This design was run with modified .lib files in place of the original ASAP7 PDK's. Gate delays, capacitances and power were changed (see the excerpt below), so these are not the results of the original ASAP7. The PDK's .lef, .gds and wire RC files are unchanged.

`config.mk`:
```
export PLATFORM = asap7
export DESIGN_NAME = lsu_port
export DESIGN_NICKNAME = d
export VERILOG_FILES = /design/src/rtl/lsu_pkg.sv /design/src/rtl/lsu_align.sv /design/src/rtl/lsu_port.sv
export SDC_FILE = /design/constraint.sdc
export NUM_CORES = 1
export LEC_CHECK = 0
export BUFFER_PORTS_ARGS = -buffer_cell BUFx2_ASAP7_75t_R
export CAP_MARGIN = 20
export CORE_AREA = 1 1 13.7 13.9
export CORNER = TC
export CTS_CLUSTER_DIAMETER = 20
export CTS_CLUSTER_SIZE = 24
export DETAILED_ROUTE_END_ITERATION = 6
export DIE_AREA = 0 0 14.7 14.9
export GPL_TIMING_DRIVEN = 0
export HOLD_SLACK_MARGIN = 15.0
export PLACE_DENSITY = 0.57
export SYNTH_ARGS = -nofsm -noshare
export SYNTH_HDL_FRONTEND = slang
export SYNTH_SLANG_ARGS = --single-unit
export TC_NLDM_LIB_FILES = /design/modified/asap7sc7p5t_AO_RVT_TT_nldm_211120.lib /design/modified/asap7sc7p5t_INVBUF_RVT_TT_nldm_220122.lib /design/modified/asap7sc7p5t_OA_RVT_TT_nldm_211120.lib /design/modified/asap7sc7p5t_SIMPLE_RVT_TT_nldm_211120.lib /design/modified/asap7sc7p5t_SEQ_RVT_TT_nldm_220123.lib
```
`constraint.sdc`:
```
# times in ps, capacitances in fF
create_clock -name clk -period 555 [get_ports clk]
set_clock_uncertainty 20 [all_clocks]
set_input_delay 0 -clock clk [delete_from_list [all_inputs] [get_ports clk]]
set_output_delay 0 -clock clk [all_outputs]
set_load 5 [all_outputs]
```
`src/rtl/lsu_pkg.sv`:
```
// ============================================================================
// lsu_pkg : shared FSM state encoding and access-size codes for the LSU port.
// Revision: 1.0
// ============================================================================
`default_nettype none

package lsu_pkg;

  typedef enum logic [1:0] {
    ST_IDLE  = 2'd0,
    ST_ISSUE = 2'd1,
    ST_RESP  = 2'd2
  } lsu_state_e;

  localparam logic [1:0] SZ_BYTE = 2'b00;
  localparam logic [1:0] SZ_HALF = 2'b01;
  localparam logic [1:0] SZ_WORD = 2'b10;
  localparam logic [1:0] SZ_ILL  = 2'b11;

endpackage

`default_nettype wire

```
`src/rtl/lsu_align.sv`:
```
// ============================================================================
// lsu_align : byte-lane mask, store-data replication and load extract/extend.
// Revision: 1.0
// ============================================================================
`default_nettype none

module lsu_align
  import lsu_pkg::*;
(
  input  logic [1:0]  size_i,
  input  logic [1:0]  addr_lo_i,
  input  logic        uns_i,
  input  logic [31:0] wdata_i,
  input  logic [31:0] rdata_i,
  output logic [3:0]  mask_o,
  output logic [31:0] wdata_o,
  output logic [31:0] rdata_o
);

  logic [7:0]  byte_sel;
  logic [15:0] half_sel;

  always_comb begin
    mask_o   = 4'b0000;
    wdata_o  = 32'h0;
    rdata_o  = 32'h0;
    byte_sel = rdata_i[{addr_lo_i, 3'b000} +: 8];
    half_sel = rdata_i[{addr_lo_i[1], 4'b0000} +: 16];
    case (size_i)
      SZ_BYTE: begin
        mask_o  = 4'b0001 << addr_lo_i;
        wdata_o = {4{wdata_i[7:0]}};
        rdata_o = {{24{~uns_i & byte_sel[7]}}, byte_sel};
      end
      SZ_HALF: begin
        mask_o  = 4'b0011 << addr_lo_i;
        wdata_o = {2{wdata_i[15:0]}};
        rdata_o = {{16{~uns_i & half_sel[15]}}, half_sel};
      end
      SZ_WORD: begin
        mask_o  = 4'b1111;
        wdata_o = wdata_i;
        rdata_o = rdata_i;
      end
      default: ;
    endcase
  end

endmodule

`default_nettype wire

```
`src/rtl/lsu_port.sv`:
```
// ============================================================================
// lsu_port : single-outstanding load/store port between a core and a word RAM.
// Revision: 1.0
// ============================================================================
`default_nettype none

module lsu_port
  import lsu_pkg::*;
#(
  parameter int ADDR_W = 8
) (
  input  logic              clk,
  input  logic              rst_n,
  input  logic              cpu_valid,
  output logic              cpu_ready,
  input  logic              cpu_we,
  input  logic [31:0]       cpu_addr,
  input  logic [1:0]        cpu_size,
  input  logic              cpu_unsigned,
  input  logic [31:0]       cpu_wdata,
  output logic              rsp_valid,
  input  logic              rsp_ready,
  output logic [31:0]       rsp_rdata,
  output logic              rsp_err,
  output logic              mem_request,
  output logic              mem_we_re,
  output logic [ADDR_W-1:0] mem_address,
  output logic [31:0]       mem_data_in,
  output logic [3:0]        mem_mask,
  input  logic [31:0]       mem_data_out
);

  lsu_state_e        state_q, state_d;
  logic              we_q;
  logic [ADDR_W+1:0] addr_q;
  logic [1:0]        size_q;
  logic              uns_q;
  logic [31:0]       wdata_q;
  logic              err_q;

  logic              accept;
  logic              illegal;
  logic [3:0]        lane_mask;
  logic [31:0]       lane_wdata;
  logic [31:0]       lane_rdata;

  assign accept  = cpu_valid && (state_q == ST_IDLE);
  assign illegal = (cpu_size == SZ_ILL)
                || ((cpu_size == SZ_HALF) && cpu_addr[0])
                || ((cpu_size == SZ_WORD) && (cpu_addr[1:0] != 2'b00))
                || (cpu_addr[31:ADDR_W+2] != '0);

  always_ff @(posedge clk or negedge rst_n) begin
    if (!rst_n) begin
      state_q <= ST_IDLE;
      we_q    <= 1'b0;
      addr_q  <= '0;
      size_q  <= SZ_BYTE;
      uns_q   <= 1'b0;
      wdata_q <= 32'h0;
      err_q   <= 1'b0;
    end else begin
      state_q <= state_d;
      if (accept) begin
        we_q    <= cpu_we;
        addr_q  <= cpu_addr[ADDR_W+1:0];
        size_q  <= cpu_size;
        uns_q   <= cpu_unsigned;
        wdata_q <= cpu_wdata;
        err_q   <= illegal;
      end
    end
  end

  // Illegal accesses skip ISSUE so the memory never sees them.
  always_comb begin
    state_d = state_q;
    case (state_q)
      ST_IDLE:  if (cpu_valid) state_d = illegal ? ST_RESP : ST_ISSUE;
      ST_ISSUE: state_d = ST_RESP;
      ST_RESP:  if (rsp_ready) state_d = ST_IDLE;
      default:  state_d = ST_IDLE;
    endcase
  end

  lsu_align u_align (
    .size_i    (size_q),
    .addr_lo_i (addr_q[1:0]),
    .uns_i     (uns_q),
    .wdata_i   (wdata_q),
    .rdata_i   (mem_data_out),
    .mask_o    (lane_mask),
    .wdata_o   (lane_wdata),
    .rdata_o   (lane_rdata)
  );

  // Memory-side outputs are gated to ISSUE so they read zero at all other times.
  always_comb begin
    cpu_ready   = (state_q == ST_IDLE);
    mem_request = 1'b0;
    mem_we_re   = 1'b0;
    mem_address = '0;
    mem_mask    = 4'b0000;
    mem_data_in = 32'h0;
    rsp_valid   = 1'b0;
    rsp_err     = 1'b0;
    rsp_rdata   = 32'h0;
    if (state_q == ST_ISSUE) begin
      mem_request = 1'b1;
      mem_we_re   = we_q;
      mem_address = addr_q[ADDR_W+1:2];
      mem_mask    = lane_mask;
      mem_data_in = lane_wdata;
    end
    if (state_q == ST_RESP) begin
      rsp_valid = 1'b1;
      rsp_err   = err_q;
      rsp_rdata = (err_q || we_q) ? 32'h0 : lane_rdata;
    end
  end

endmodule

`default_nettype wire

```
`asap7_excerpts/config.mk`:
```
# Excerpt of asap7/config.mk
# The design's config.mk overrides what is set with ?=.
export DONT_USE_CELLS          = *x1p*_ASAP7* *xp*_ASAP7*
export DONT_USE_CELLS          += SDF* ICG*
export MIN_ROUTING_LAYER       ?= M2
export MIN_CLK_ROUTING_LAYER   ?= M4
export MAX_ROUTING_LAYER       ?= M7
```
`asap7_excerpts/tech.lef`:
```
# Excerpt of asap7/lef/asap7_tech_1x_201209.lef
LAYER M1
  TYPE ROUTING ;
  DIRECTION VERTICAL ;
  PITCH 0.036 ;
  WIDTH 0.018 ;
END M1
LAYER M2
  TYPE ROUTING ;
  DIRECTION HORIZONTAL ;
  WIDTH 0.018 ;
  PITCH 0.045 0.036 ;
END M2
LAYER M3
  TYPE ROUTING ;
  DIRECTION VERTICAL ;
  PITCH 0.036 ;
  WIDTH 0.018 ;
END M3
LAYER M4
  TYPE ROUTING ;
  DIRECTION HORIZONTAL ;
  PITCH 0.048 ;
  WIDTH 0.024 ;
END M4
LAYER M5
  TYPE ROUTING ;
  DIRECTION VERTICAL ;
  PITCH 0.048 ;
  WIDTH 0.024 ;
END M5
LAYER M6
  TYPE ROUTING ;
  DIRECTION HORIZONTAL ;
  PITCH 0.064 ;
  WIDTH 0.032 ;
END M6
LAYER M7
  TYPE ROUTING ;
  DIRECTION VERTICAL ;
  PITCH 0.064 ;
  WIDTH 0.032 ;
  TYPE ROUTING ;
  DIRECTION VERTICAL ;
END M7
# Excerpt of asap7/lef/asap7sc7p5t_28_R_1x_220121a.lef
SITE asap7sc7p5t
  CLASS CORE ;
  SIZE 0.054 BY 0.270 ;
END asap7sc7p5t
```
`asap7_excerpts/setRC.tcl`:
```
# Excerpt of asap7/setRC.tcl
# Resistance in kohm and capacitance in fF, per um of wire. Final timing uses extracted values instead.
set_layer_rc -layer M2 -resistance 4.62311E-02 -capacitance 1.84542E-01
set_layer_rc -layer M3 -resistance 3.63251E-02 -capacitance 1.53955E-01
set_layer_rc -layer M4 -resistance 2.03083E-02 -capacitance 1.89434E-01
set_layer_rc -layer M5 -resistance 1.93005E-02 -capacitance 1.71593E-01
set_layer_rc -layer M6 -resistance 1.18619E-02 -capacitance 1.76146E-01
set_layer_rc -layer M7 -resistance 1.25311E-02 -capacitance 1.47030E-01
set_wire_rc -signal -resistance 3.23151E-02 -capacitance 1.73323E-01
set_wire_rc -clock -resistance 5.13971E-02 -capacitance 1.44549E-01
```
`asap7_excerpts/modified/cells.lib`:
```
/* Modified .lib (not the original ASAP7 values) */
/* Excerpt of the modified library that the flow read. It holds, for a selection of cell families,
   the type with the most total area after synthesis of run 1. It also covers part of the worst
   setup path after synthesis of run 1. Some of that path's arcs have their delay table, with only
   the index points near the path's slews and loads. Of an arc's conditions, only those that set its
   delay on the path are kept. The other tables are samples, cut to their first index points. Units
   and nominal conditions, the same in each file, are given once. Everything else is left out. */
/* /design/modified/asap7sc7p5t_AO_RVT_TT_nldm_211120.lib (modified) */
library (asap7sc7p5t_AO_RVT_TT_nldm_211120) {
  delay_model : table_lookup;
  capacitive_load_unit (1,ff);
  leakage_power_unit : "1pW";
  time_unit : "1ps";
  voltage_unit : "1V";
  input_threshold_pct_fall : 50;
  input_threshold_pct_rise : 50;
  nom_voltage : 0.7;
  output_threshold_pct_fall : 50;
  output_threshold_pct_rise : 50;
  slew_lower_threshold_pct_fall : 10;
  slew_lower_threshold_pct_rise : 10;
  slew_upper_threshold_pct_fall : 90;
  slew_upper_threshold_pct_rise : 90;
  lu_table_template (delay_template_7x7_x1) {
    variable_1 : input_net_transition;
    variable_2 : total_output_net_capacitance;
  }
  cell (AO21x1_ASAP7_75t_R) {
    area : 0.08748;
    leakage_power () {
      value : 123.76;
    }
    pin (Y) {
      direction : output;
      function : "(A1 * A2) + (B)";
      timing () {
        related_pin : "A1";
        timing_sense : positive_unate;
        timing_type : combinational;
        cell_rise (delay_template_7x7_x1) {
          index_1 ("5, 10");
          index_2 ("0.72, 1.44");
          values ( \
            "23.5599, 28.1841", \
            "25.1254, 29.7473" \
          );
        }
      }
    }
    pin (A1) {
      direction : input;
      capacitance : 0.43926;
      rise_capacitance : 0.43926;
      fall_capacitance : 0.432508;
    }
    pin (A2) {
      direction : input;
      capacitance : 0.450316;
      rise_capacitance : 0.450316;
      fall_capacitance : 0.449992;
    }
    pin (B) {
      direction : input;
      capacitance : 0.450882;
      rise_capacitance : 0.445963;
      fall_capacitance : 0.450882;
    }
  }
}
/* /design/modified/asap7sc7p5t_INVBUF_RVT_TT_nldm_220122.lib (modified) */
library (asap7sc7p5t_INVBUF_RVT_TT_nldm_211120) {
  lu_table_template (delay_template_7x7_x1) {
    variable_1 : input_net_transition;
    variable_2 : total_output_net_capacitance;
  }
  cell (BUFx2_ASAP7_75t_R) {
    area : 0.0729;
    leakage_power () {
      value : 135.062;
    }
    pin (Y) {
      direction : output;
      function : "A";
    }
    pin (A) {
      direction : input;
      capacitance : 0.470166;
      rise_capacitance : 0.470166;
      fall_capacitance : 0.470122;
    }
  }
  cell (BUFx6f_ASAP7_75t_R) {
    area : 0.1458;
    pin (Y) {
      direction : output;
      function : "A";
      timing () {
        related_pin : "A";
        timing_sense : positive_unate;
        timing_type : combinational;
        cell_fall (delay_template_7x7_x1) {
          index_1 ("20, 40, 80");
          index_2 ("2.88, 5.76");
          values ( \
            "24.6621, 27.2355", \
            "31.6375, 34.3387", \
            "41.2711, 44.2114" \
          );
        }
      }
    }
    pin (A) {
      direction : input;
      capacitance : 1.05853;
      rise_capacitance : 1.05749;
      fall_capacitance : 1.05853;
    }
  }
  cell (INVx1_ASAP7_75t_R) {
    area : 0.04374;
    leakage_power () {
      value : 87.9931;
    }
    pin (Y) {
      direction : output;
      function : "!A";
      timing () {
        related_pin : "A";
        timing_sense : negative_unate;
        timing_type : combinational;
        cell_rise (delay_template_7x7_x1) {
          index_1 ("5, 10");
          index_2 ("0.72, 1.44");
          values ( \
            "11.2587, 16.0412", \
            "14.18, 18.9339" \
          );
        }
      }
    }
    pin (A) {
      direction : input;
      capacitance : 0.489743;
      rise_capacitance : 0.489743;
      fall_capacitance : 0.489521;
    }
  }
}
/* /design/modified/asap7sc7p5t_OA_RVT_TT_nldm_211120.lib (modified) */
library (asap7sc7p5t_OA_RVT_TT_nldm_211120) {
  lu_table_template (delay_template_7x7_x1) {
    variable_1 : input_net_transition;
    variable_2 : total_output_net_capacitance;
  }
  power_lut_template (power_template_7x7_x1) {
    variable_1 : input_transition_time;
    variable_2 : total_output_net_capacitance;
  }
  cell (OA211x2_ASAP7_75t_R) {
    area : 0.11664;
    pin (Y) {
      direction : output;
      function : "(A1 * B * C) + (A2 * B * C)";
      timing () {
        related_pin : "A2";
        timing_sense : positive_unate;
        timing_type : combinational;
        cell_fall (delay_template_7x7_x1) {
          index_1 ("5, 10, 20");
          index_2 ("2.88, 5.76, 11.52");
          values ( \
            "52.2265, 61.5726, 77.2772", \
            "54.163, 63.4903, 79.2991", \
            "58.4291, 67.7683, 83.5836" \
          );
        }
      }
    }
    pin (A1) {
      direction : input;
      capacitance : 0.400235;
      rise_capacitance : 0.396161;
      fall_capacitance : 0.400235;
    }
    pin (A2) {
      direction : input;
      capacitance : 0.423865;
      rise_capacitance : 0.423654;
      fall_capacitance : 0.423865;
    }
    pin (B) {
      direction : input;
      capacitance : 0.322926;
      rise_capacitance : 0.322926;
      fall_capacitance : 0.31779;
    }
    pin (C) {
      direction : input;
      capacitance : 0.331652;
      rise_capacitance : 0.331652;
      fall_capacitance : 0.324602;
    }
  }
  cell (OA21x2_ASAP7_75t_R) {
    area : 0.10206;
    leakage_power () {
      value : 229.39;
    }
    pin (Y) {
      direction : output;
      function : "(A1 * B) + (A2 * B)";
      timing () {
        related_pin : "B";
        timing_sense : positive_unate;
        timing_type : combinational;
        when : "(A1 * !A2)";
        cell_fall (delay_template_7x7_x1) {
          index_1 ("20, 40, 80");
          index_2 ("1.44, 2.88, 5.76");
          values ( \
            "32.792, 37.1798, 44.7838", \
            "41.7399, 46.2946, 54.0332", \
            "54.0797, 58.9815, 67.0383" \
          );
        }
      }
      internal_power () {
        related_pin : "B";
        when : "(!A1 * A2)";
        rise_power (power_template_7x7_x1) {
          index_1 ("5, 10, 20");
          index_2 ("1.44, 2.88, 5.76");
          values ( \
            "0.221405, 0.232105, 0.24296", \
            "0.216685, 0.227062, 0.238195", \
            "0.211351, 0.216155, 0.228246" \
          );
        }
      }
    }
    pin (A1) {
      direction : input;
      capacitance : 0.454841;
      rise_capacitance : 0.448659;
      fall_capacitance : 0.454841;
    }
    pin (A2) {
      direction : input;
      capacitance : 0.479611;
      rise_capacitance : 0.478818;
      fall_capacitance : 0.479611;
    }
    pin (B) {
      direction : input;
      capacitance : 0.469576;
      rise_capacitance : 0.469576;
      fall_capacitance : 0.463391;
    }
  }
  cell (OAI21x1_ASAP7_75t_R) {
    area : 0.11664;
    pin (Y) {
      direction : output;
      function : "(!A1 * !A2) + (!B)";
      timing () {
        related_pin : "B";
        timing_sense : negative_unate;
        timing_type : combinational;
        when : "(!A1 * A2)";
        cell_fall (delay_template_7x7_x1) {
          index_1 ("20, 40");
          index_2 ("0.72, 1.44");
          values ( \
            "18.2545, 22.0593", \
            "23.4884, 28.5819" \
          );
        }
      }
    }
    pin (A1) {
      direction : input;
      capacitance : 0.912168;
      rise_capacitance : 0.912168;
      fall_capacitance : 0.899581;
    }
    pin (A2) {
      direction : input;
      capacitance : 0.781048;
      rise_capacitance : 0.781048;
      fall_capacitance : 0.780986;
    }
    pin (B) {
      direction : input;
      capacitance : 1.02557;
      rise_capacitance : 1.02381;
      fall_capacitance : 1.02557;
    }
  }
}
/* /design/modified/asap7sc7p5t_SIMPLE_RVT_TT_nldm_211120.lib (modified) */
library (asap7sc7p5t_SIMPLE_RVT_TT_nldm_211120) {
  lu_table_template (delay_template_7x7_x1) {
    variable_1 : input_net_transition;
    variable_2 : total_output_net_capacitance;
  }
  power_lut_template (power_template_7x7_x1) {
    variable_1 : input_transition_time;
    variable_2 : total_output_net_capacitance;
  }
  cell (AND3x1_ASAP7_75t_R) {
    area : 0.08748;
    leakage_power () {
      value : 139.049;
    }
    pin (Y) {
      direction : output;
      function : "(A * B * C)";
      timing () {
        related_pin : "A";
        timing_sense : positive_unate;
        timing_type : combinational;
        cell_rise (delay_template_7x7_x1) {
          index_1 ("5, 10");
          index_2 ("0.72, 1.44");
          values ( \
            "20.1509, 23.6308", \
            "21.3431, 24.8664" \
          );
        }
      }
    }
    pin (A) {
      direction : input;
      capacitance : 0.448214;
      rise_capacitance : 0.447718;
      fall_capacitance : 0.448214;
    }
    pin (B) {
      direction : input;
      capacitance : 0.420291;
      rise_capacitance : 0.420291;
      fall_capacitance : 0.411237;
    }
    pin (C) {
      direction : input;
      capacitance : 0.41974;
      rise_capacitance : 0.41974;
      fall_capacitance : 0.409851;
    }
  }
  cell (NAND2x1_ASAP7_75t_R) {
    area : 0.08748;
    leakage_power () {
      value : 135.029;
    }
    pin (Y) {
      direction : output;
      function : "(!A) + (!B)";
    }
    pin (A) {
      direction : input;
      capacitance : 0.673324;
      rise_capacitance : 0.673324;
      fall_capacitance : 0.6487;
    }
    pin (B) {
      direction : input;
      capacitance : 0.673425;
      rise_capacitance : 0.672413;
      fall_capacitance : 0.673425;
    }
  }
  cell (NAND2x2_ASAP7_75t_R) {
    area : 0.1458;
    pin (Y) {
      direction : output;
      function : "(!A) + (!B)";
      timing () {
        related_pin : "A";
        timing_sense : negative_unate;
        timing_type : combinational;
        cell_rise (delay_template_7x7_x1) {
          index_1 ("40, 80, 160");
          index_2 ("1.44, 2.88");
          values ( \
            "27.9713, 33.3741", \
            "38.152, 45.7793", \
            "53.0934, 63.2667" \
          );
        }
      }
    }
    pin (A) {
      direction : input;
      capacitance : 1.30699;
      rise_capacitance : 1.30699;
      fall_capacitance : 1.25633;
    }
    pin (B) {
      direction : input;
      capacitance : 1.38687;
      rise_capacitance : 1.38594;
      fall_capacitance : 1.38687;
    }
  }
  cell (NOR2x1_ASAP7_75t_R) {
    area : 0.08748;
    leakage_power () {
      value : 85.3453;
    }
    pin (Y) {
      direction : output;
      function : "(!A * !B)";
      timing () {
        related_pin : "A";
        timing_sense : negative_unate;
        timing_type : combinational;
        cell_rise (delay_template_7x7_x1) {
          index_1 ("5, 10");
          index_2 ("0.72, 1.44, 2.88");
          values ( \
            "10.0658, 13.1087, 19.1032", \
            "11.6966, 14.7635, 20.7891" \
          );
        }
      }
      internal_power () {
        related_pin : "B";
        rise_power (power_template_7x7_x1) {
          index_1 ("5, 10, 20");
          index_2 ("0.72, 1.44, 2.88");
          values ( \
            "0.273697, 0.279061, 0.282916", \
            "0.26502, 0.273274, 0.275563", \
            "0.259062, 0.26346, 0.268346" \
          );
        }
      }
    }
    pin (A) {
      direction : input;
      capacitance : 0.86117;
      rise_capacitance : 0.828819;
      fall_capacitance : 0.86117;
    }
    pin (B) {
      direction : input;
      capacitance : 0.874775;
      rise_capacitance : 0.874775;
      fall_capacitance : 0.872651;
    }
  }
  cell (OR4x1_ASAP7_75t_R) {
    area : 0.10206;
    leakage_power () {
      value : 95.9331;
    }
    pin (Y) {
      direction : output;
      function : "(A) + (B) + (C) + (D)";
      timing () {
        related_pin : "A";
        timing_sense : positive_unate;
        timing_type : combinational;
        cell_rise (delay_template_7x7_x1) {
          index_1 ("5, 10");
          index_2 ("0.72, 1.44");
          values ( \
            "11.472, 14.0779", \
            "12.9127, 15.5062" \
          );
        }
      }
    }
    pin (A) {
      direction : input;
      capacitance : 0.453093;
      rise_capacitance : 0.453093;
      fall_capacitance : 0.450298;
    }
    pin (B) {
      direction : input;
      capacitance : 0.41941;
      rise_capacitance : 0.411216;
      fall_capacitance : 0.41941;
    }
    pin (C) {
      direction : input;
      capacitance : 0.416311;
      rise_capacitance : 0.408142;
      fall_capacitance : 0.416311;
    }
    pin (D) {
      direction : input;
      capacitance : 0.431096;
      rise_capacitance : 0.421642;
      fall_capacitance : 0.431096;
    }
  }
  cell (TIEHIx1_ASAP7_75t_R) {
    area : 0.04374;
    leakage_power () {
      value : 1.70982;
    }
    pin (H) {
      direction : output;
      function : "1";
    }
  }
}
/* /design/modified/asap7sc7p5t_SEQ_RVT_TT_nldm_220123.lib (modified) */
library (asap7sc7p5t_SEQ_RVT_TT_nldm_220123) {
  lu_table_template (delay_template_7x7) {
    variable_1 : input_net_transition;
    variable_2 : total_output_net_capacitance;
  }
  power_lut_template (passive_power_template_7x1) {
    variable_1 : input_transition_time;
  }
  cell (DFFASRHQNx1_ASAP7_75t_R) {
    area : 0.37908;
    leakage_power () {
      value : 432.832;
    }
    pin (QN) {
      direction : output;
      function : "IQN";
      timing () {
        related_pin : "CLK";
        timing_sense : non_unate;
        timing_type : rising_edge;
        cell_fall (delay_template_7x7) {
          index_1 ("5, 10");
          index_2 ("1.44, 2.88, 5.76, 11.52");
          values ( \
            "73.2476, 84.6923, 101.613, 128.848", \
            "75.421, 86.8712, 103.792, 131.032" \
          );
        }
      }
    }
    pin (CLK) {
      direction : input;
      capacitance : 0.356432;
      rise_capacitance : 0.356432;
      fall_capacitance : 0.355044;
      internal_power () {
        when : "(!D * !RESETN * !SETN * !QN)";
        rise_power (passive_power_template_7x1) {
          index_1 ("5, 10, 20");
          values ( \
            "0.248323, 0.24562, 0.241082" \
          );
        }
      }
    }
    pin (D) {
      direction : input;
      capacitance : 0.432493;
      rise_capacitance : 0.432493;
      fall_capacitance : 0.430241;
    }
    pin (RESETN) {
      direction : input;
      capacitance : 0.569638;
      rise_capacitance : 0.569638;
      fall_capacitance : 0.567739;
    }
    pin (SETN) {
      direction : input;
      capacitance : 0.831176;
      rise_capacitance : 0.829475;
      fall_capacitance : 0.831176;
    }
    ff (IQN,IQNN) {
      clear : "!SETN";
      clocked_on : "CLK";
      next_state : "!D";
      preset : "!RESETN";
    }
  }
}
```
Results with the modified .lib:
**Yosys cells after proc, flatten, opt, wreduce, memory -nomap -nowiden**

Cells that the tools add are included.

- Flip-flop bits (word level): 49
- Output and inout bits: 81
- Word-level logic and storage cells: 51

- Eq/ne operators: 9
- Shift operators: 4
- Multiplexer cells: 16
- Bitwise logic cells: 3
- Reduce and logical (&&, ||, !) cells: 12

Operators with widths:

| cell | number |
|---|---|
| $pmux 32 s3 | 2 |
| $mux 32 | 3 |
| $shiftx 32x6->16 | 1 |
| $shiftx 32x6->8 | 1 |
| $reduce_bool 22->1 | 1 |
| $pmux 4 s3 | 1 |
| $eq 2x2->1 const B | 4 |
| $mux 8 | 1 |
| $eq 2x1->1 const B | 3 |
| $mux 2 | 3 |
| $pmux 2 s3 | 1 |
| $logic_not 2->1 | 2 |
| $logic_or 1x1->1 | 4 |
| $mux 1 | 4 |
| $mux 4 | 1 |
| $ne 2x2->1 const B | 2 |
| $shl 1x2->4 const A | 1 |
| $shl 2x2->4 const A | 1 |
| $logic_and 1x1->1 | 3 |
| $and 1x1->1 | 2 |
| $reduce_and 2->1 | 1 |
| $reduce_bool 2->1 | 1 |
| $not 1->1 | 1 |

**Longest topological paths before layout**

Gate-level depths: netlist of run 1.

- Depth in word-level cells: 8
- Gate-level depth with buffers: 8

**Cells and area by module**

From an unflattened synthesis of run 1, not the netlist that was laid out.

- Cell total of the unflattened synthesis: 534
- Area total of the unflattened synthesis: 61.805 um^2

By module, submodules not included:

| module | times used | cells each | area each (um^2) | sequential area each (um^2) |
|---|---|---|---|---|
| lsu_port | 1 | 305 | 39.162 | 18.575 |
| lsu_align | 1 | 229 | 22.643 | 0.000 |

**Worst setup path before layout of run 1**

OpenSTA, ideal clock, no wires.

- Path kind: register to output
- Start point: reg addr_q[1]
- End point: out rsp_rdata[30]
- Arrival time: 322.1 ps
- Slack: 212.9 ps
- Cell stages (with the launch flop): 7
- Cells stage by stage: DFFASRHQNx1 > NAND2x2 > OAI21x1 > OA21x2 > OA211x2 > BUFx6f > OA21x2

- Longest elaborated chain between the ends: 5

RTL lines:

| what | line | RTL |
|---|---|---|
| from (decl) | lsu_port.sv:35 | `logic [ADDR_W+1:0] addr_q;` |
| from (signal assigned) | lsu_port.sv:66 | `addr_q <= cpu_addr[ADDR_W+1:0];` |
| $shiftx 32x6->16 / $shiftx 32x6->8 (equally long branches) | lsu_align.sv:28, lsu_align.sv:27 |  |
| $and 1x1->1, on equally long branches | lsu_align.sv:38, lsu_align.sv:33 |  |
| $pmux 32 s3 * | lsu_align.sv:29 | `case (size_i)` |
| $mux 32 * | lsu_port.sv:118 | `rsp_rdata = (err_q \|\| we_q) ? 32'h0 : lane_rdata;` |
| $mux 32 * | lsu_port.sv:115 | `if (state_q == ST_RESP) begin` |
| to (decl) | lsu_port.sv:23 | `output logic [31:0] rsp_rdata,` |

Every way passes the cells marked *; elsewhere a longest branch is shown, timed or not.

**Final worst setup path of run 1**

Same ends and word-level chain as after synthesis.

**Use of the excerpt's cells after synthesis of run 1**

Instances and area:

| cell | number | total area (um^2) |
|---|---|---|
| DFFASRHQNx1 | 49 | 18.575 |
| OA21x2 | 62 | 6.328 |
| NOR2x1 | 60 | 5.249 |
| AO21x1 | 49 | 4.287 |
| AND3x1 | 31 | 2.712 |
| BUFx2 | 33 | 2.406 |
| NAND2x1 | 25 | 2.187 |
| INVx1 | 30 | 1.312 |
| OA211x2 | 10 | 1.166 |
| NAND2x2 | 3 | 0.437 |
| OR4x1 | 4 | 0.408 |
| BUFx6f | 1 | 0.146 |
| OAI21x1 | 1 | 0.117 |
| TIEHIx1 | 1 | 0.044 |
| other types (15) | 85 | 9.900 |
| total | 444 | 55.273 |

**Slew, load and delay along the worst setup path after synthesis of run 1**

OpenSTA, ideal clock, no wires.

- Path kind: register to output
- Launch clock arrival: 0.0 ps

Arc by arc:

| cell | pins | transitions | input slew (ps) | fanout | load capacitance (fF) | cell delay (ps) | arrival at the output (ps) |
|---|---|---|---|---|---|---|---|
| DFFASRHQNx1 | CLK->QN | rise->fall | 0.0 | 5 | 5.28 | 96.6 | 96.6 |
| NAND2x2 | A->Y | fall->rise | 67.3 | 2 | 1.35 | 34.5 | 131.1 |
| OAI21x1 | B->Y | rise->fall | 34.4 | 1 | 0.46 | 20.3 | 151.4 |
| OA21x2 | B->Y | fall->fall | 24.6 | 1 | 0.42 | 31.7 | 183.1 |
| OA211x2 | A2->Y | fall->fall | 12.7 | 7 | 3.79 | 58.3 | 241.4 |
| BUFx6f | A->Y | fall->fall | 34.5 | 10 | 4.57 | 31.3 | 272.7 |
| OA21x2 | A2->Y | fall->fall | 12.5 | 1 | 5.00 | 49.4 | 322.1 |

- Arrival time: 322.1 ps
- Required time: 535.0 ps
- Slack: 212.9 ps

Results with the modified .lib:
==> out/summary.txt, run 1 <==
maximum number of pins on one net before global-route repair = 50
RSZ-0062 raised after global routing = no
Worst Hold Margin = 8.75 ps
Net count, final = 1010
number of gates given a new drive strength after cts = 0
Synth top area share = 0.336
worst flop-to-flop path startpoint = state_q[0]
floorplan row count = 47
Synth Instances = 444
category of the worst setup path capture point = primary output
Yosys top cell by area = DFFASRHQNx1_ASAP7_75t_R
vias in the first global route = 5684
required time reported for the critical path endpoint = 535 ps
clock tree buffer depth = 2
transition time at the pin with the least slew margin = 209 ps
Max-Cap Viols = 0
post-route cell area = 90.6 sq um
number of endpoints with negative hold slack in the final report = 0
gr ovfl total = 0
overall die height = 14.9 um
summed negative setup slack over all endpoints = 0 ps
top area cells in the synthesized netlist = DFFASRHQNx1_ASAP7_75t_R, OA21x2_ASAP7_75t_R, NOR2x1_ASAP7_75t_R, AO21x1_ASAP7_75t_R, AND3x1_ASAP7_75t_R
Layout area overhead = 64.0%
CTS tree = built
Rel. slew slack = 0.347
run status = finished, final reports clean
Total Die Area = 219 sq um
sum of routed wire length over all layers = 1920 um
final setup violation count = 0
final slew viol count = 0
Post-DP Area = 73.5 sq um
overall fraction of global-route tracks in use = 0.100
part of the cycle the worst path needs = 0.834
CORE AREA = 160 sq um
worst supply voltage drop on vdd = 1.49 mV
count of synthesis-stage warnings from yosys = 1
share of cells above drive strength 1 = 0.630
Pre-antenna DRT Iters = 4
Critical path origin = addr_q[1]
1st-iter DRT viols = 138
placer's final routability congestion estimate = 0.598
buffer type at the clock tree root = BUFx4_ASAP7_75t_R
initial core utilization = 0.345
synthesized area divided by synthesized cell count = 0.124 sq um
total leakage power = 87.1 nW
synthesis-stage register bit count = 49
number of buffers created by CTS = 5
total power density per cell area = 4600 nW/um^2
kind of path behind the tightest hold check = input port to asynchronous set/reset pin
CTS clock-pin slew for the worst setup and hold paths = 28 ps
die outline width = 14.7 um
synth unique cells = 29
number of buffers inserted by port buffering = 184
post-layout minimum cycle time = 463 ps
post-detail-place hpwl = 1420 um
CTS HTree Levels = 2
synthesized cell area = 55.3 sq um
WL/cell = 1.92 um
number of clock sinks = 49
data arrival time of the critical path = 443 ps
critical path launch point type = flop
clock latency at the later pin of the worst-skew pair = 66 ps
top fanout value on the critical path = 10
proportion of synthesized chip area in sequential cells = 0.336
via count = 6247
Post-CTS Setup Repair Bufs = 0
global-route wire length before repair = 2840 um
max frequency = 2160 MHz
drt via density = 6.24
antenna diode count = 0
top-level I/O count = 185
kind of critical path = flop to primary output
Post-route DRC = 0
antenna viol nets, final = 0
## worst paths after layout
path                                  to  slack [ps]  cells after the start
min in group clk             wdata_q[24]          16                      6
min                          wdata_q[30]           9                      5
min reg2reg                        err_q          91                      3
max reg2reg                   state_q[1]         202                      7
max                        rsp_rdata[30]          92                      7
max in group asynchronous     wdata_q[1]         453                      5
## per-stage QoR
| stage | util | instances | total power, mW | setup WS [ps] |
|---|---|---|---|---|
| after CTS | 0.536 | 936 | 0.407 | 89.3 |
| after floorplan | - | 492 | 0.277 | 213 |
| after global placement | 0.459 | 770 | 0.314 | 171 |
| final | 0.565 | 1001 | 0.417 | 92.3 |
| after global routing | 0.565 | 1001 | 0.433 | 78.6 |
| after detailed placement | 0.459 | 770 | 0.315 | 168 |
## registers in the layout (all words and copies together), names as in the netlist
| signal | flops |
|---|---|
| state_q | 2 |
| we_q | 1 |
| addr_q | 10 |
| wdata_q | 32 |
| err_q | 1 |
| uns_q | 1 |
| size_q | 2 |
## worst max-delay path, cell delays in order (launching register included)
cell,delay [ps]
DFFASRHQNx1_ASAP7_75t_R,109
INVx5_ASAP7_75t_R,36
AO21x1_ASAP7_75t_R,46
AND3x1_ASAP7_75t_R,18
OA211x2_ASAP7_75t_R,61
BUFx6f_ASAP7_75t_R,35
OA21x2_ASAP7_75t_R,36
BUFx2_ASAP7_75t_R,33
## synth_stat cells, drive strengths merged
| library cell | number |
|---|---|
| AND2 | 30 |
| AO221 | 1 |
| OR5 | 2 |
| OAI21 | 1 |
| OR4 | 4 |
| AO21 | 49 |
| OA211 | 10 |
| DFFASRHQN | 49 |
| OR2 | 2 |
| AO32 | 8 |
| BUF | 38 |
| AOI21 | 2 |
| NAND2 | 28 |
| OAI22 | 15 |
| AND3 | 31 |
| AOI211 | 7 |
| OA22 | 9 |
| AO22 | 1 |
| OR3 | 1 |
| AND4 | 1 |
| INV | 32 |
| TIEHI | 1 |
| OA21 | 62 |
| NOR2 | 60 |
## layer usage
layer | up-vias | global-route usage | wire [um]
M1 | 2408 | - | -
M2 | 3245 | 0.224 | 671
M3 | 503 | 0.197 | 916
M4 | 91 | 0.0369 | 247
M5 | 0 | 0.0309 | 85
M6 | 0 | 0 | 0
M7 | - | 0 | 0
## cell usage in the layout (no fill, tap or decap), drive strengths merged
| master | synthesis | routed |
|---|---|---|
| OA21 | 62 | 62 |
| OAI22 | 15 | 15 |
| AO32 | 8 | 8 |
| NOR2 | 60 | 60 |
| OR2 | 2 | 2 |
| NAND2 | 28 | 28 |
| AO22 | 1 | 1 |
| BUF | 38 | 451 |
| INV | 32 | 34 |
| TIEHI | 1 | 49 |
| OR3 | 1 | 1 |
| OA211 | 10 | 10 |
| AND3 | 31 | 31 |
| AND2 | 30 | 30 |
| OR5 | 2 | 2 |
| AOI21 | 2 | 2 |
| OAI21 | 1 | 1 |
| AOI211 | 7 | 7 |
| AO21 | 49 | 49 |
| OR4 | 4 | 4 |
| AND4 | 1 | 1 |
| AO221 | 1 | 1 |
| DFFASRHQN | 49 | 49 |
| OA22 | 9 | 9 |
## cells by family (layout without fill, tap and decap cells)
group / after synthesis / in the layout / share of synthesized area
other: 1 / 49 / 0.000791
AO/OA/AOI/OAI: 165 / 165 / 0.327
buffers and inverters: 70 / 485 / 0.0791
flip-flops: 49 / 49 / 0.336
AND/OR/NAND/NOR: 159 / 159 / 0.257
## power breakdown
part           switching, mW  internal (mW)
Combinational         0.0968          0.141
Clock                 0.0291         0.0270
Sequential            0.0170          0.106
## cell type report
cell class                      count  area (sq um)
Buffer                             38          2.90
Clock buffer                        6         0.685
Clock inverter                      2         0.160
Fill cell                         891          69.7
Inverter                           32          1.47
Multi-Input combinational cell    324          32.3
Sequential cell                    49          18.6
Tap cell                           94          2.74
Tie cell                           49          2.14
Timing Repair Buffer              407          29.7
## repair_timing
| item | in CTS | in global routing |
|---|---|---|
| hold buffers | 158 | 65 |
| endpoints found under the setup margin | 0 | 0 |
| hold endpoints to repair | 98 | 41 |
No activity file was read; power rests on OpenSTA's default activity.
==> run 2: changes to the inputs <==
clock period = 430 ps   (was 555 ps; I/O delays follow)
Results with the modified .lib:
==> run 2 against run 1 <==
  * Cell count increased by 0.60%
  * Utilization grew 0.74 points
  * Clock power rose by 30%
  * Sequential share of layout area is 0.26 points lower
  * Register-to-register slack lost 110 ps
  * Combinational power up 34%
  * Critical endpoint is now rsp_rdata[17]
  * Power rose by 32%
  * Sequential cell count stayed put
  * First-iteration DRC count rose by 8.7%
  * Die area unchanged
  * Non-clock buffer count up 6
==> out/summary.txt, run 2 (synthesis gave the netlist of run 1 again) <==
kind of path behind the tightest hold check = input port to asynchronous set/reset pin
Post-route DRC = 0
1st-iter DRT viols = 150
category of the worst setup path capture point = primary output
gr ovfl total = 0
floorplan row count = 47
clock tree buffer depth = 2
Pre-antenna DRT Iters = 4
required time reported for the critical path endpoint = 410 ps
transition time at the pin with the least slew margin = 213 ps
worst setup timing slack at the placement stage = 42.9 ps
sum of routed wire length over all layers = 1920 um
drt via density = 6.24
kind of critical path = flop to primary output
total power density per cell area = 5990 nW/um^2
post-detail-place hpwl = 1420 um
summed negative setup slack over all endpoints = 0 ps
via count = 6284
power consumption = 0.550 mW
post-layout minimum cycle time = 420 ps
WL M4 = 249 um
share of cells above drive strength 1 = 0.637
initial core utilization = 0.345
CTS clock-pin slew for the worst setup and hold paths = 28 ps
flip-flop count of the largest register, all copies and words added = 32
top-level I/O count = 185
antenna diode count = 0
clock latency at the later pin of the worst-skew pair = 68 ps
number of clock sinks = 49
Layout Utilization = 0.573
Net count, final = 1016
run status = finished, final reports clean
data arrival time of the critical path = 400 ps
Worst Hold Margin = 8.18 ps
post-route cell area = 91.8 sq um
maximum number of pins on one net before global-route repair = 50
number of endpoints with negative hold slack in the final report = 0
placer's final routability congestion estimate = 0.598
CTS tree = built
overall die height = 14.9 um
Post-DP Area = 73.5 sq um
number of buffers created by CTS = 5
critical path launch point type = flop
die outline width = 14.7 um
wire length on M2 = 664 um
CTS HTree Levels = 2
global-route wire length before repair = 2850 um
vias in the first global route = 5688
overall fraction of global-route tracks in use = 0.100
antenna viol nets, final = 0
total leakage power = 89.6 nW
max frequency = 2380 MHz
register containing the most flip-flops in the final layout = wdata_q
Top Metal Used = M5
crit path setup slack, layout = 9.98 ps
worst supply voltage drop on vdd = 1.93 mV
part of the cycle the worst path needs = 0.977
number of fillers in the final layout = 884
routed wire length on M3 = 921 um
Rel. slew slack = 0.334
Max-Cap Viols = 0
count of placed standard cells in the final layout, fillers left out = 1007
final setup violation count = 0
Critical path origin = addr_q[1]
most frequent cells in the layout = BUFx2_ASAP7_75t_R, OA21x2_ASAP7_75t_R, NOR2x1_ASAP7_75t_R
buffer type at the clock tree root = BUFx4_ASAP7_75t_R
WL/cell = 1.91 um
Total Die Area = 219 sq um
placed cell count = 770
Layout area overhead = 66.1%
CORE AREA = 160 sq um
most common cell after layout, fill and taps aside = BUFx2_ASAP7_75t_R
top flop regs = wdata_q (32), addr_q (10)
worst flop-to-flop path startpoint = state_q[1]
final slew viol count = 0
RSZ-0062 raised after global routing = no
number of buffers inserted by port buffering = 184
top fanout value on the critical path = 5
run 2: worst max-delay path, cell delays in order (launching register included):
cell and delay (ps):
DFFASRHQNx1_ASAP7_75t_R 79, BUFx6f_ASAP7_75t_R 31, AND2x2_ASAP7_75t_R 21, AO21x1_ASAP7_75t_R 33, AND3x1_ASAP7_75t_R 17, OA211x2_ASAP7_75t_R 53
BUFx6f_ASAP7_75t_R 29, OA21x2_ASAP7_75t_R 35, BUFx2_ASAP7_75t_R 33
run 2: per-layer routing:
metal  vias up  GRT usage
M5           0     0.0307
M2        3274      0.227
M4          91     0.0358
M3         499      0.197
M7           -          0
M1        2420          -
M6           0          0
run 2: cell type report:
| type | count | area, sq um | area share |
|---|---|---|---|
| multi-input cells | 324 | 32.4 | 0.353 |
| repair buffers | 413 | 30.5 | 0.333 |
| flip-flops and latches | 49 | 18.6 | 0.202 |
| plain buffers | 38 | 3.05 | 0.0332 |
| well taps | 94 | 2.74 | 0.0299 |
| tie cells | 49 | 2.14 | 0.0233 |
| inverters | 32 | 1.50 | 0.0164 |
| clock buffers | 6 | 0.685 | 0.00746 |
| clock inverters | 2 | 0.160 | 0.00175 |
run 2: report_power, final:
group          internal (mW)  switching [mW]  leakage [nW]
clock network         0.0349          0.0380          1.14
logic                  0.192           0.128          75.9
registers              0.137          0.0210          12.6
total                  0.363           0.187          89.6
run 2: timing repair:
action                                  in CTS  in global routing
pin swaps                                    2                  0
endpoints found under the setup margin      48                 28
setup buffers                                6                  0
gates resized for setup                      5                 18
hold buffers                               158                 65
hold endpoints to repair                    98                 41
run 2: final timing paths:
path	to	slack (ps)	cells after the start
worst max-delay path	rsp_rdata[17]	10	8
worst min-delay path	wdata_q[30]	8	5
worst max register to register	wdata_q[5]	89	7
worst min register to register	err_q	90	3
max in group asynchronous	wdata_q[1]	326	5
min in group clk	addr_q[3]	16	6
==> run 3: changes to the inputs <==
CORE_AREA = 1 1 11.7 11.9   (was 1 1 13.7 13.9)
CTS_CLUSTER_SIZE = unset   (was 24)
DIE_AREA = 0 0 12.7 12.9   (was 0 0 14.7 14.9)
PLACE_DENSITY = 0.77   (was 0.57)
Results with the modified .lib:
==> run 3 against run 2 <==
  * Worst setup slack got worse by 0.49 ps
  * Highest routed layer unchanged
  * Combinational power about the same
  * Via count increased by 2.4%
  * Largest power group unchanged
  * Non-clock buffer count decreased by 18
  * Global-route usage increased by 3.4 points
  * Wire length increased by 5.9%
==> out/summary.txt, run 3 (synthesis gave the netlist of run 1 again) <==
required time reported for the critical path endpoint = 410 ps
overall die height = 12.9 um
initial core utilization = 0.481
share of cells above drive strength 1 = 0.630
CTS clock-pin slew for the worst setup and hold paths = 28 ps
Max-Cap Viols = 0
top flop regs = wdata_q (32), addr_q (10)
transition time at the pin with the least slew margin = 209 ps
Worst Reg2Reg Path Length in Cells = 7
kind of path behind the tightest hold check = input port to flop
post-detail-place hpwl = 1300 um
Hold Path Cell Cnt = 6
antenna viol nets, final = 0
post-route cell area = 89.9 sq um
die outline width = 12.7 um
r2r setup slk = 87 ps
Post-DP Area = 73.1 sq um
Net count, final = 998
Pre-antenna DRT Iters = 4
kind of critical path = flop to primary output
final slew viol count = 0
run status = finished, final reports clean
most common cell after layout, fill and taps aside = BUFx2_ASAP7_75t_R
critical path launch point type = flop
clock tree buffer depth = 2
flip-flop count of the largest register, all copies and words added = 32
antenna diode count = 0
category of the worst setup path capture point = primary output
post-layout minimum cycle time = 421 ps
number of buffers inserted by port buffering = 184
Post-route DRC = 0
power consumption = 0.553 mW
Total Die Area = 164 sq um
global-route wire length before repair = 2870 um
data arrival time of the critical path = 401 ps
register containing the most flip-flops in the final layout = wdata_q
max frequency = 2380 MHz
clock latency at the later pin of the worst-skew pair = 65 ps
number of buffers created by CTS = 5
total power density per cell area = 6150 nW/um^2
drt via density = 6.60
CORE AREA = 115 sq um
sum of routed wire length over all layers = 2030 um
worst flop-to-flop path startpoint = state_q[1]
start point of the worst min-delay path = cpu_addr[7]
buffer type at the clock tree root = BUFx4_ASAP7_75t_R
Rel. slew slack = 0.346
gr ovfl total = 0
CTS tree = built
total leakage power = 87.8 nW
worst supply voltage drop on vdd = 3.31 mV
vias in the first global route = 5744
top-level I/O count = 185
Layout area overhead = 62.6%
number of fillers in the final layout = 519
Worst R2R End = wdata_q[4]
number of endpoints with negative hold slack in the final report = 0
via count = 6432
final setup violation count = 0
overall fraction of global-route tracks in use = 0.134
placer's final routability congestion estimate = 0.565
part of the cycle the worst path needs = 0.978
floorplan row count = 40
maximum number of pins on one net before global-route repair = 50
top fanout value on the critical path = 10
1st-iter DRT viols = 47
most frequent cells in the layout = BUFx2_ASAP7_75t_R, OA21x2_ASAP7_75t_R, NOR2x1_ASAP7_75t_R
CTS HTree Levels = 2
summed negative setup slack over all endpoints = 0 ps
WHS Endpoint = addr_q[7]
number of clock sinks = 49
WL/cell = 2.09 um
run 3: cell types whose count changed in the layout (fill, tap and decap cells not counted):
cell                change
BUFx2_ASAP7_75t_R      -10
BUFx3_ASAP7_75t_R       -7
BUFx10_ASAP7_75t_R      +1
BUFx6f_ASAP7_75t_R      -1
BUFx8_ASAP7_75t_R       -1
INVx4_ASAP7_75t_R       -1
run 3: power breakdown:
part | total (mW) | internal, mW | switching (mW)
Sequential | 0.159 | 0.137 | 0.0227
Clock | 0.0718 | 0.0359 | 0.0359
Combinational | 0.322 | 0.189 | 0.133
Total | 0.553 | 0.361 | 0.191
run 3: per-stage QoR:
step / hold slack [ps] / std cells / worst slack (ps) / utilization
floorplan: -46.7 / 492 / 87.9 / -
global placement: 11.8 / 756 / 49.7 / 0.636
detailed placement: 11.3 / 756 / 46.7 / 0.636
CTS: -45.0 / 922 / 0.338 / 0.747
global route: 17.5 / 974 / -0.0495 / 0.782
finish: 17.7 / 974 / 9.49 / 0.782
run 3: cell type report:
class / count / area (sq um) / area share
Buffer: 38 / 2.95 / 0.0328
Clock buffer: 6 / 0.714 / 0.00795
Tie cell: 49 / 2.14 / 0.0239
Inverter: 32 / 1.50 / 0.0167
Timing Repair Buffer: 395 / 29.1 / 0.324
Tap cell: 80 / 2.33 / 0.0260
Clock inverter: 1 / 0.0729 / 0.000811
Multi-Input combinational cell: 324 / 32.4 / 0.361
Sequential cell: 49 / 18.6 / 0.207
run 3: how the worst max path moves through the flow:
stage	slack [ps]	end	cells after the start	start
3_5_place_dp	47	rsp_rdata[25]	7	addr_q[1]
4_1_cts	0.3	mem_mask[3]	6	state_q[0]
2_1_floorplan	88	rsp_rdata[30]	6	addr_q[1]
3_3_place_gp	50	rsp_rdata[23]	7	addr_q[1]
5_1_grt	-0.05	rsp_rdata[22]	8	addr_q[1]
6_report	9	rsp_rdata[15]	7	addr_q[1]
run 3: timing repair:
item	CTS	global route
gates resized for setup	2	11
cloned	0	0
endpoints found under the setup margin	47	40
hold endpoints to repair	98	41
setup buffers	4	3
hold buffers	155	49
pin swaps	1	0
run 3: routing by layer:
metal  global-route usage  wire (um)
M2                  0.284        610
M3                  0.291       1030
M4                 0.0382        283
M5                 0.0376        105
M6                      0          0
M7                      0          0
run 3: critical path: stages (launching register included):
cell	delay (ps)
DFFASRHQNx1_ASAP7_75t_R	78
BUFx6f_ASAP7_75t_R	31
BUFx2_ASAP7_75t_R	38
OA211x2_ASAP7_75t_R	56
AOI21x1_ASAP7_75t_R	23
AND3x2_ASAP7_75t_R	38
OA21x2_ASAP7_75t_R	38
BUFx2_ASAP7_75t_R	33
